## config.mk

```make
export PLATFORM = asap7
export DESIGN_NAME = captura_operandos
export DESIGN_NICKNAME = d
export VERILOG_FILES = /design/src/rtl/captura_operandos.sv
export SDC_FILE = /design/constraint.sdc
export NUM_CORES = 1
export LEC_CHECK = 0
export BUFFER_PORTS_ARGS = -buffer_cell BUFx3_ASAP7_75t_R
export CAP_MARGIN = 25
export CORE_ASPECT_RATIO = 0.8
export CORE_UTILIZATION = 50
export CORNER = WC
export DETAILED_ROUTE_END_ITERATION = 7
export PLACE_DENSITY_LB_ADDON = 0.1
export SETUP_SLACK_MARGIN = 30.0
export SYNTH_ARGS = -nofsm -noshare
export SYNTH_HDL_FRONTEND = slang
export SYNTH_SLANG_ARGS = --single-unit
```

## constraint.sdc

```tcl
# times in ps, capacitances in fF
create_clock -name clk -period 380 [get_ports clk]
set_clock_uncertainty 20 [all_clocks]
set_input_delay 19 -clock clk [delete_from_list [all_inputs] [get_ports clk]]
set_output_delay 19 -clock clk [all_outputs]
set_load 2 [all_outputs]
```

## src/rtl/captura_operandos.sv

```systemverilog
// Keypad front end for the 4-digit BCD adder: builds the live entry and the saved
// operand from key events and issues guardar/suma strobes to the adder.
module captura_operandos #(
  parameter logic [3:0] TECLA_GUARDAR = 4'hA,
  parameter logic [3:0] TECLA_SUMA    = 4'hB,
  parameter logic [3:0] TECLA_BORRAR  = 4'hC
) (
  input  logic            clk,
  input  logic            rst,
  input  logic            tecla_valida,
  input  logic [3:0]      tecla,
  input  logic            rst_sv,
  output logic [3:0][3:0] numero,
  output logic [3:0][3:0] numero_sv,
  output logic            guardar,
  output logic            suma,
  output logic [2:0]      num_digitos,
  output logic [1:0]      estado_o
);

  typedef enum logic [1:0] {
    CAPTURA_A = 2'd0,
    CAPTURA_B = 2'd1,
    SUMANDO   = 2'd2,
    MOSTRAR   = 2'd3
  } estado_t;

  estado_t         estado, estado_nx;
  logic [3:0][3:0] numero_nx, numero_sv_nx;
  logic [2:0]      num_digitos_nx;
  logic            guardar_nx, suma_nx;
  logic            es_digito;

  assign es_digito = (tecla <= 4'd9);
  assign estado_o  = estado;

  always_ff @(posedge clk) begin
    if (rst) begin
      estado <= CAPTURA_A;
    end else begin
      estado <= estado_nx;
    end
  end

  always_ff @(posedge clk) begin
    if (rst) begin
      numero      <= '0;
      numero_sv   <= '0;
      num_digitos <= '0;
      guardar     <= 1'b0;
      suma        <= 1'b0;
    end else begin
      numero      <= numero_nx;
      numero_sv   <= numero_sv_nx;
      num_digitos <= num_digitos_nx;
      guardar     <= guardar_nx;
      suma        <= suma_nx;
    end
  end

  // rst_sv clears the saved operand by default; a capture below overrides it.
  always_comb begin
    estado_nx      = estado;
    numero_nx      = numero;
    numero_sv_nx   = rst_sv ? '0 : numero_sv;
    num_digitos_nx = num_digitos;
    guardar_nx     = 1'b0;
    suma_nx        = 1'b0;

    unique case (estado)
      CAPTURA_A, CAPTURA_B: begin
        if (tecla_valida) begin
          if (es_digito) begin
            if (num_digitos < 3'd4) begin
              numero_nx      = {numero[2:0], tecla};
              num_digitos_nx = num_digitos + 3'd1;
            end
          end else if (tecla == TECLA_BORRAR) begin
            numero_nx      = '0;
            num_digitos_nx = '0;
          end else if (tecla == TECLA_GUARDAR) begin
            numero_sv_nx   = numero;
            numero_nx      = '0;
            num_digitos_nx = '0;
            guardar_nx     = 1'b1;
            estado_nx      = CAPTURA_B;
          end else if (tecla == TECLA_SUMA && estado == CAPTURA_B) begin
            suma_nx   = 1'b1;
            estado_nx = SUMANDO;
          end
        end
      end
      SUMANDO: begin
        estado_nx = MOSTRAR;
      end
      MOSTRAR: begin
        if (tecla_valida) begin
          if (es_digito) begin
            numero_nx      = {4'h0, 4'h0, 4'h0, tecla};
            numero_sv_nx   = '0;
            num_digitos_nx = 3'd1;
            estado_nx      = CAPTURA_A;
          end else if (tecla == TECLA_BORRAR) begin
            numero_nx      = '0;
            num_digitos_nx = '0;
          end else if (tecla == TECLA_GUARDAR) begin
            guardar_nx = 1'b1;
            estado_nx  = CAPTURA_A;
          end
        end
      end
      default: begin
        estado_nx = CAPTURA_A;
      end
    endcase
  end

endmodule
```

==> results of run 1 <==
placed cells by master (no fill, tap or decap):
master	Yosys	final
BUFx3	2	52
INVx1	41	40
DFFHQNx1	39	39
BUFx2	13	31
AO21x1	27	25
AOI21x1	21	21
OR4x1	20	20
OR3x1	18	17
OA211x2	14	14
BUFx6f	5	9
OAI21x1	8	8
NAND2x1	8	8
NOR2x2	5	6
AND3x1	7	5
NOR2x1	6	5
OR2x2	5	5
OA21x2	4	4
AND5x1	3	3
OR3x2	0	2
INVx2	2	2
AO21x2	0	2
OR2x6	0	2
OR4x2	2	2
INVx4	1	1
INVx3	0	1
INVx5	1	1
OR5x2	1	1
AND4x1	1	1
AND3x4	0	1
AND4x2	1	1
OR2x4	1	1
OR5x1	1	1
OAI22x1	1	1
NAND3x1	1	1
AND3x2	0	1
NOR3x1	1	1
BUFx10	0	1
BUFx5	2	1
repair_timing:
item / 4_1_cts / 5_1_grt
gates resized for setup: 13 / 15
endpoints found under the hold margin: 11 / 0
hold buffers: 16 / 0
endpoints found under the setup margin: 37 / 37
gates cloned: 3 / 1
setup buffers: 2 / 4
pin swaps: 7 / 14
sequential cells by signal, indices dropped and copies added, names as in the netlist:
| signal | cells |
|---|---|
| estado_o | 2 |
| guardar | 1 |
| num_digitos | 3 |
| numero | 16 |
| numero_sv | 16 |
| suma | 1 |
power by group:
part	internal, mW	switching, mW
registers	0.0974	0.00190
logic	0.0160	0.0188
clock network	0.0231	0.0304
total	0.137	0.0512
layer usage:
layer / share of wire [%] / vias to the layer above / routed length [um] / GRT usage, %
M4: 9.7 / 34 / 70 / 2.59
M7: 0 / - / 0 / 0
M1: - / 1050 / - / -
M2: 40 / 1390 / 291 / 21.3
M3: 46 / 191 / 332 / 15.5
M6: 0 / 0 / 0 / 0
M5: 3.3 / 0 / 24 / 2.42
stage by stage:
| stage | instance area [um^2] | setup WS [ps] | util, % |
|---|---|---|---|
| 3_5_place_dp | 36.5 | -2.39 | 58.3 |
| 5_1_grt | 40.2 | -7.06 | 64.2 |
| 2_1_floorplan | 32.4 | -1.46 | - |
| 4_1_cts | 39.3 | 3.28 | 62.8 |
| 6_report | 40.2 | -1.39 | 64.2 |
| 3_3_place_gp | 36.5 | -0.934 | 58.3 |
critical path, delay by kind of cell, from the launching register on:
| kind | cells | cell delay (ps) |
|---|---|---|
| flops | 1 | 115 |
| compound gates | 1 | 39 |
| simple gates | 4 | 141 |
| buf+inv | 1 | 49 |
final timing paths:
check | startpoint | to | slack, ps | depth (start not counted)
setup / recovery | estado_o[1] | numero_sv[9] | -1 | 6
hold / removal | tecla[0] | suma | 3 | 4
setup reg to reg | estado_o[1] | numero_sv[9] | -1 | 6
hold reg to reg | numero[15] | numero[15] | 78 | 2
synthesized netlist by cell type:
| master | number | area (um^2) |
|---|---|---|
| BUFx4f | 2 | 0.233 |
| AND3x1 | 7 | 0.612 |
| NAND3x1 | 1 | 0.160 |
| BUFx8 | 1 | 0.175 |
| INVx4 | 1 | 0.0875 |
| INVx5 | 1 | 0.102 |
| BUFx12f | 1 | 0.262 |
| INVx1 | 41 | 1.79 |
| NOR3x1 | 1 | 0.160 |
| BUFx3 | 2 | 0.175 |
| OR2x2 | 5 | 0.437 |
| BUFx5 | 2 | 0.233 |
| OAI22x1 | 1 | 0.146 |
| AND4x1 | 1 | 0.102 |
| AO21x1 | 27 | 2.36 |
| OR4x1 | 20 | 2.04 |
| OA211x2 | 14 | 1.63 |
| NOR2x2 | 5 | 0.729 |
| DFFHQNx1 | 39 | 11.4 |
| NAND2x1 | 8 | 0.700 |
| OR3x1 | 18 | 1.57 |
| BUFx6f | 5 | 0.729 |
| BUFx2 | 13 | 0.948 |
| OR5x1 | 1 | 0.117 |
| NOR2x1 | 6 | 0.525 |
| INVx2 | 2 | 0.117 |
| AOI21x1 | 21 | 2.45 |
| AND4x2 | 1 | 0.117 |
| OAI21x1 | 8 | 0.933 |
| OR5x2 | 1 | 0.131 |
| OR4x2 | 2 | 0.233 |
| AND5x1 | 3 | 0.350 |
| OA21x2 | 4 | 0.408 |
| OR2x4 | 1 | 0.117 |
cell families (layout without fill, tap and decap cells):
family          after synthesis  after routing
compound gates               75             75
buf+inv                      71            139
flops                        39             39
simple gates                 81             84
area by class of cell:
cell class,instances,area share (%)
Timing Repair Buffer,86,19.2
Inverter,45,5.30
Sequential cell,39,28.3
Tap cell,52,3.77
Clock buffer,8,1.78
Multi-Input combinational cell,159,41.6
==> impl_metrics.json, run 1 <==
{
  "dieWidth_um": 11.0,
  "ctsHtreeMaxLevel": 2,
  "hold_ws_ps": 3.00,
  "crit_path_max_fanout": 4,
  "finalHoldViolCount": 0,
  "grt_pass1_vias": 2411,
  "grt_overflow": 0,
  "ys_seq_elements": 39,
  "drt-total-wl_um": 719,
  "max_freq_mhz": 2620,
  "first_pass_iters": 3,
  "dp_hpwl_um": 474,
  "fp-row-count": 26,
  "synth_comb_area_leader": "simple AND/OR/NAND/NOR gates",
  "die_area_um2": 101,
  "max_slew_margin_pct": 57.4,
  "clkTransAtPathRegs_ps": 54,
  "nets": 344,
  "status": "finished with violations",
  "drive_above_1_share_pct": 41.8,
  "viasPerCell": 6.85,
  "multi_input_area_um2": 16.7,
  "netlist_area_um2": 32.3,
  "maxCapViolations": 0,
  "ir_worst_vdd_v": 0.00142,
  "num_vias": 2665,
  "postRouteAntennaNets": 0,
  "final_cells": 389,
  "worstSkewPairLatency_ps": 78,
  "crit_path_start_kind": "register",
  "path_class": "reg2reg",
  "io_buffer_count": 46,
  "crit_required_ps": 420,
  "die_y_um": 9.19,
  "dr.first_iter.drc_count": 71,
  "areaGrowthSynthToFinish_pct": 24.5,
  "synth_xor_area_share_pct": 0,
  "period_share_pct": 100,
  "worst_ep_arrival_time_ps": 421,
  "start_util_pct": 51.6,
  "rsz0062_at_grt": "yes",
  "regArea_um2": 11.4,
  "nFillCells": 339,
  "p_total_mw": 0.188,
  "holdCritPathClass": "in2reg",
  "synth-compound-area-share_pct": 24.6,
  "grt_pass1_wl_um": 1140,
  "finalSetupViolCount": 2,
  "avgRoutedWirePerCell_um": 1.85,
  "synth_cell_type_count": 34,
  "core_area_um2": 62.5,
  "synth_nets": 274,
  "finalWorstSetupSlack_ps": -1.39,
  "place_inst": 355,
  "grt_max_degree": 29,
  "violations": "negative setup slack",
  "cts_root_buf": "BUFx2",
  "crit_path_cell_trace": "BUFx3 > NOR2x1 > AND3x2 > OR3x1 > NAND2x1 > OA211x2",
  "synth_seq_area_share_pct": 35.2,
  "grt.total_usage_pct": 8.57,
  "antenna_cells": 0,
  "max_stage_delay_ps": 115,
  "tritoncts": "done",
  "io_pins": 47,
  "clk_path_buf_depth": 2,
  "worst_slew_pin_slew_ps": 136,
  "gp_congestion": 0.513,
  "fin_crit_ps": 381,
  "power_density_mw_per_mm2": 4690,
  "numCtsBuffers": 5,
  "tns_ps": -1.59,
  "postSynthAreaPerCell_um2": 0.121,
  "synthAdderAreaFrac_pct": 0,
  "slowest_stage": "DFFHQNx1",
  "leakagePower_nw": 610,
  "synth-simple-area-share_pct": 25.1,
  "maxSlewViolCount": 0,
  "cp-end-kind": "register",
  "drc": 0,
  "syn_inst": 266,
  "clkSinkCount": 39,
  "yosysWarnings": 1
}
Power figures use the tool's default switching activity.
==> inputs of run 2 (changes only) <==
ABC_AREA = 1   (was not set)
PLACE_DENSITY = 0.86   (was not set)
PLACE_DENSITY_LB_ADDON = not set   (was 0.1)
==> run 2 against run 1 <==
The run still ends with negative setup slack unresolved. Sequential share of layout area fell by 4.4 points. First-iteration DRC count fell by 5.6%. Wire length rose by 5.4%. Fmax fell by 2.6%. Via count rose by 9.5%. Utilization rose by 1.0 points. Critical path type unchanged.
==> impl_metrics.json, run 2 <==
{
  "leakagePower_nw": 665,
  "worst_ep_arrival_time_ps": 426,
  "dr.first_iter.drc_count": 67,
  "die_area_um2": 114,
  "clkTransAtPathRegs_ps": 61,
  "crit_path_max_fanout": 9,
  "holdCritPathClass": "in2reg",
  "mostFrequentLayoutCell": "INVx1",
  "synth_nets": 330,
  "finalWorstSetupSlack_ps": -11.7,
  "fp-row-count": 28,
  "clkSinkCount": 39,
  "drive_above_1_share_pct": 32.6,
  "postSynthAreaPerCell_um2": 0.117,
  "status": "finished with violations",
  "synthFlopType": "DFFHQNx1",
  "tritoncts": "done",
  "start_util_pct": 51.5,
  "final_area_um2": 47.7,
  "yosysMostFrequentCell": "INVx1",
  "ctsHtreeMaxLevel": 2,
  "worstSkewPairLatency_ps": 79,
  "gp_congestion": 0.561,
  "die_y_um": 9.76,
  "avgRoutedWirePerCell_um": 1.68,
  "synth_top_area_share_pct": 30.2,
  "grt_pass1_vias": 2802,
  "synth_seq_area_share_pct": 30.2,
  "rrSetupSlack_ps": -12,
  "drc": 0,
  "most-common-layout-cells": "INVx1 (53), BUFx3 (52), AO21x1 (43), DFFHQNx1 (39), AOI21x1 (37)",
  "dp_slack_ps": -8.39,
  "numCtsBuffers": 5,
  "violations": "negative setup slack",
  "viasPerCell": 6.45,
  "p_total_mw": 0.218,
  "drt-total-wl_um": 758,
  "io_buffer_count": 46,
  "reg.largest.list": "numero x16, numero_sv x16, num_digitos x3",
  "fin_crit_ps": 392,
  "max_freq_mhz": 2550,
  "nets": 403,
  "grt_max_degree": 28,
  "synth_cell_type_count": 26,
  "dieWidth_um": 11.7,
  "cp-end-kind": "register",
  "first_pass_iters": 4,
  "tns_ps": -82.9,
  "nFillCells": 399,
  "ir_worst_vdd_v": 0.00213,
  "areaGrowthSynthToFinish_pct": 26.6,
  "async_flop_share_pct": 0,
  "wirelength_m2_um": 302,
  "clk_path_buf_depth": 2,
  "syn_inst": 322,
  "maxSlewViolCount": 0,
  "crit_required_ps": 415,
  "antenna_cells": 0,
  "ys_seq_elements": 39,
  "finalSetupViolCount": 13,
  "worst_slew_pin_slew_ps": 109,
  "synth.largest_area_cell": "DFFHQNx1",
  "max_slew_margin_pct": 66.0,
  "dp_hpwl_um": 586,
  "wl_m4_um": 74,
  "io_pins": 47,
  "crit_path_start_kind": "register",
  "rsz0062_at_grt": "yes",
  "netlist_top_cells_count": "INVx1 (55), AO21x1 (43), DFFHQNx1 (39)",
  "maxCapViolations": 0,
  "yosysWarnings": 1,
  "period_share_pct": 103,
  "power_density_mw_per_mm2": 4570,
  "grt_pass1_wl_um": 1240,
  "path_class": "reg2reg",
  "cts_root_buf": "BUFx2",
  "num_vias": 2917,
  "finalHoldViolCount": 0,
  "grt.total_usage_pct": 8.17,
  "core_area_um2": 73.1,
  "netlist_area_um2": 37.6,
  "postRouteAntennaNets": 0,
  "grt_overflow": 0,
  "placed_area_um2": 44.8,
  "synth_area_leaders": "DFFHQNx1 (30%), AOI21x1 (11%), AO21x1 (10%)",
  "wl_m3_um": 367
}
==> run 2: changes by cell type in the layout (fill, tap and decap cells not counted), sizes merged, moves of 6 or more <==
cell and delta:
NOR2 +26, NAND3 +21, OR4 -19, AO21 +16
AOI21 +16, NAND2 +15, OA211 -14, INV +12
OR3 -9, OR2 -8, AND2 +6
==> run 2: power by group <==
group	switching (mW)	internal, mW	total [mW]
registers	0.00148	0.0971	0.0987
clock network	0.0327	0.0418	0.0745
logic	0.0268	0.0175	0.0449
total	0.0609	0.156	0.218
==> run 2: cell type report <==
type	count	area [um^2]	share of cell area, %
well taps	56	1.63	3.43
multi-input cells	205	23.1	48.4
clock buffers	8	1.08	2.26
inverters	57	2.58	5.41
flip-flops and latches	39	11.4	23.9
repair buffers	87	7.93	16.6
==> run 2: critical path, cell delays in order, from the launching register on <==
cell      delay (ps)
DFFHQNx1         115
NOR2x2            34
INVx2             22
NAND2x2           15
OA21x2            55
BUFx6f            45
AO21x1            39
AOI21x1           18
==> run 2: kinds of logic (layout without fill, tap and decap cells) <==
group,count (synthesis),in the layout,share of synthesized area [%]
compound gates,97,97,26.8
buf+inv,78,152,12.5
flops,39,39,30.2
simple gates,106,106,29.6
xor+xnor,2,2,0.852
==> run 2: final timing paths <==
kind         depth (start not counted)             to        start
max reg2reg                          7     numero[14]  estado_o[0]
min reg2reg                          1  numero_sv[15]   numero[15]
max                                  7     numero[14]  estado_o[0]
min                                  5   numero_sv[7]          rst
==> run 2: metal layers <==
layer / GRT usage, % / share of wire [%]
M7: 0 / 0
M6: 0 / 0
M5: 1.19 / 1.8
M4: 2.51 / 9.8
M3: 16.4 / 48
M2: 19.5 / 40
==> run 2: timing repair <==
action / CTS / global route
hold buffers: 11 / 0
endpoints found under the setup margin: 39 / 39
resized for setup: 15 / 4
setup buffers: 3 / 0
hold endpoints to repair: 16 / 0
pin swaps: 10 / 2
==> run 2: through the flow <==
stage / hold WS, ps / std cells / utilization, %
after floorplan: 30.9 / 322 / -
final: 3.52 / 452 / 65.2
after global placement: 37.7 / 430 / 61.3
after CTS: 3.82 / 452 / 65.0
after detailed placement: 38.6 / 430 / 61.3
after global routing: 3.07 / 452 / 65.2
==> inputs of run 3 (changes only) <==
RECOVER_POWER = 100   (was not set)
SETUP_SLACK_MARGIN = 15.0   (was 30.0)
==> run 3 against run 2 <==
The run still ends with negative setup slack unresolved. Setup slack improved by 1.1 ps. Register-to-register slack is essentially flat. Non-clock buffer count is the same. Via count up 0.75%. Sequential power about the same. Combinational power down 2%. Worst hold slack improved by 1.5 ps. Design area decreased by 1.5%. Sequential cell count is the same. Global-route usage is essentially flat. Largest cell class unchanged. Largest power group unchanged.
==> impl_metrics.json, run 3 (synthesis results as in run 2) <==
{
  "max_slew_margin_pct": 65.5,
  "power_density_mw_per_mm2": 4620,
  "fin_util_pct": 64.3,
  "maxCapViolations": 0,
  "max_stage_delay_ps": 115,
  "drive_above_1_share_pct": 32.3,
  "p_total_mw": 0.217,
  "clkSinkCount": 39,
  "io_buffer_count": 46,
  "cts_root_buf": "BUFx2",
  "crit_path_max_fanout": 9,
  "dp_hpwl_um": 586,
  "path_class": "reg2reg",
  "worstSkewPairLatency_ps": 79,
  "fp-row-count": 28,
  "drc": 0,
  "finalHoldViolCount": 0,
  "wl_m4_um": 77,
  "gp_congestion": 0.561,
  "crit_required_ps": 415,
  "ir_worst_vdd_v": 0.00213,
  "grt_pass1_wl_um": 1240,
  "tns_ps": -92.3,
  "finalWorstSetupSlack_ps": -10.7,
  "avgRoutedWirePerCell_um": 1.70,
  "rrSetupSlack_ps": -11,
  "final_area_um2": 47.0,
  "period_share_pct": 103,
  "clkTransAtPathRegs_ps": 57,
  "max_freq_mhz": 2560,
  "dieWidth_um": 11.7,
  "nets": 403,
  "grt_pass1_vias": 2798,
  "grt_overflow": 0,
  "wl_m3_um": 375,
  "first_pass_iters": 3,
  "leakagePower_nw": 619,
  "most-common-layout-cells": "BUFx2 (73), INVx1 (53), AO21x1 (43), DFFHQNx1 (39), AOI21x1 (37)",
  "numCtsBuffers": 5,
  "rsz0062_at_grt": "yes",
  "start_util_pct": 51.5,
  "r2r_start": "estado_o[0]",
  "clk_path_buf_depth": 2,
  "status": "finished with violations",
  "placed_area_um2": 44.8,
  "core_area_um2": 73.1,
  "cp-end-kind": "register",
  "io_pins": 47,
  "areaGrowthSynthToFinish_pct": 24.7,
  "die_y_um": 9.76,
  "crit_path_start_kind": "register",
  "finalSetupViolCount": 15,
  "postRouteAntennaNets": 0,
  "holdCritPathClass": "in2reg",
  "drt-total-wl_um": 769,
  "reg2reg_depth": 7,
  "fin_crit_ps": 391,
  "worst_ep_arrival_time_ps": 425,
  "crit_start": "estado_o[0]",
  "reg.largest.list": "numero x16, numero_sv x16, num_digitos x3",
  "slowest_stage": "DFFHQNx1",
  "dr.first_iter.drc_count": 69,
  "critPathCapture": "numero[14]",
  "grt_max_degree": 28,
  "num_vias": 2939,
  "viasPerCell": 6.50,
  "tritoncts": "done",
  "die_area_um2": 114,
  "wirelength_m2_um": 303,
  "mostFrequentLayoutCell": "BUFx2",
  "worst_slew_pin_slew_ps": 110,
  "maxSlewViolCount": 0,
  "grt.total_usage_pct": 8.16,
  "violations": "negative setup slack",
  "antenna_cells": 0,
  "crit_path_cell_trace": "NOR2x2 > INVx2 > NAND2x2 > OA21x2 > BUFx6f > AO21x1 > AOI21x1",
  "r2r-end": "numero[14]",
  "ctsHtreeMaxLevel": 2
}
## run 3: worst min path at each step
| stage | start | to | slack, ps | cells past startpoint |
|---|---|---|---|---|
| after global placement | rst | numero_sv[8] | 38 | 2 |
| after global routing | tecla[3] | numero[2] | 3 | 5 |
| after CTS | rst | numero_sv[7] | 4 | 5 |
| after floorplan | tecla_valida | suma | 31 | 3 |
| after detailed placement | rst | numero_sv[8] | 39 | 2 |
| final | tecla[3] | numero[2] | 5 | 5 |
## run 3: cell type report
cell class,instances,area [um^2]
Timing Repair Buffer,87,7.33
Multi-Input combinational cell,205,23.0
Sequential cell,39,11.4
Clock buffer,8,1.08
Fill cell,415,26.1
Tap cell,56,1.63
Inverter,57,2.58
## run 3: what timing repair did
action	CTS	global route
setup endpoints to repair	30	27
gates resized for setup	12	6
hold buffers	11	0
pin swaps	10	3
setup buffers	3	0
hold endpoints to repair	16	0
## run 3: per-layer routing
metal	vias up	track usage, %	share of wire [%]
M1	1170	-	-
M5	0	1.19	1.6
M2	1584	19.5	39
M4	23	2.51	10
M6	0	0	0
M7	-	0	0
M3	162	16.3	49
## run 3: report_power, final
group / internal, mW / switching, mW / leakage (nW)
clock: 0.0418 / 0.0323 / 19.8
sequential: 0.0971 / 0.00148 / 98.7
combinational: 0.0168 / 0.0267 / 501
total: 0.156 / 0.0606 / 619
## run 3: worst max-delay path, delay by kind of cell, from the launching register on
kind            cells  cell delay (ps)
flops               1              115
simple gates        2               49
compound gates      3              112
buf+inv             2               67
## run 3: through the flow
stage	cells	hold WS, ps	worst slack, ps
final	452	5.04	-10.7
after global routing	452	3.07	-17.7
after CTS	452	3.82	-9.41
after detailed placement	430	38.6	-8.39
after global placement	430	37.7	0.793
after floorplan	322	30.9	-31.6
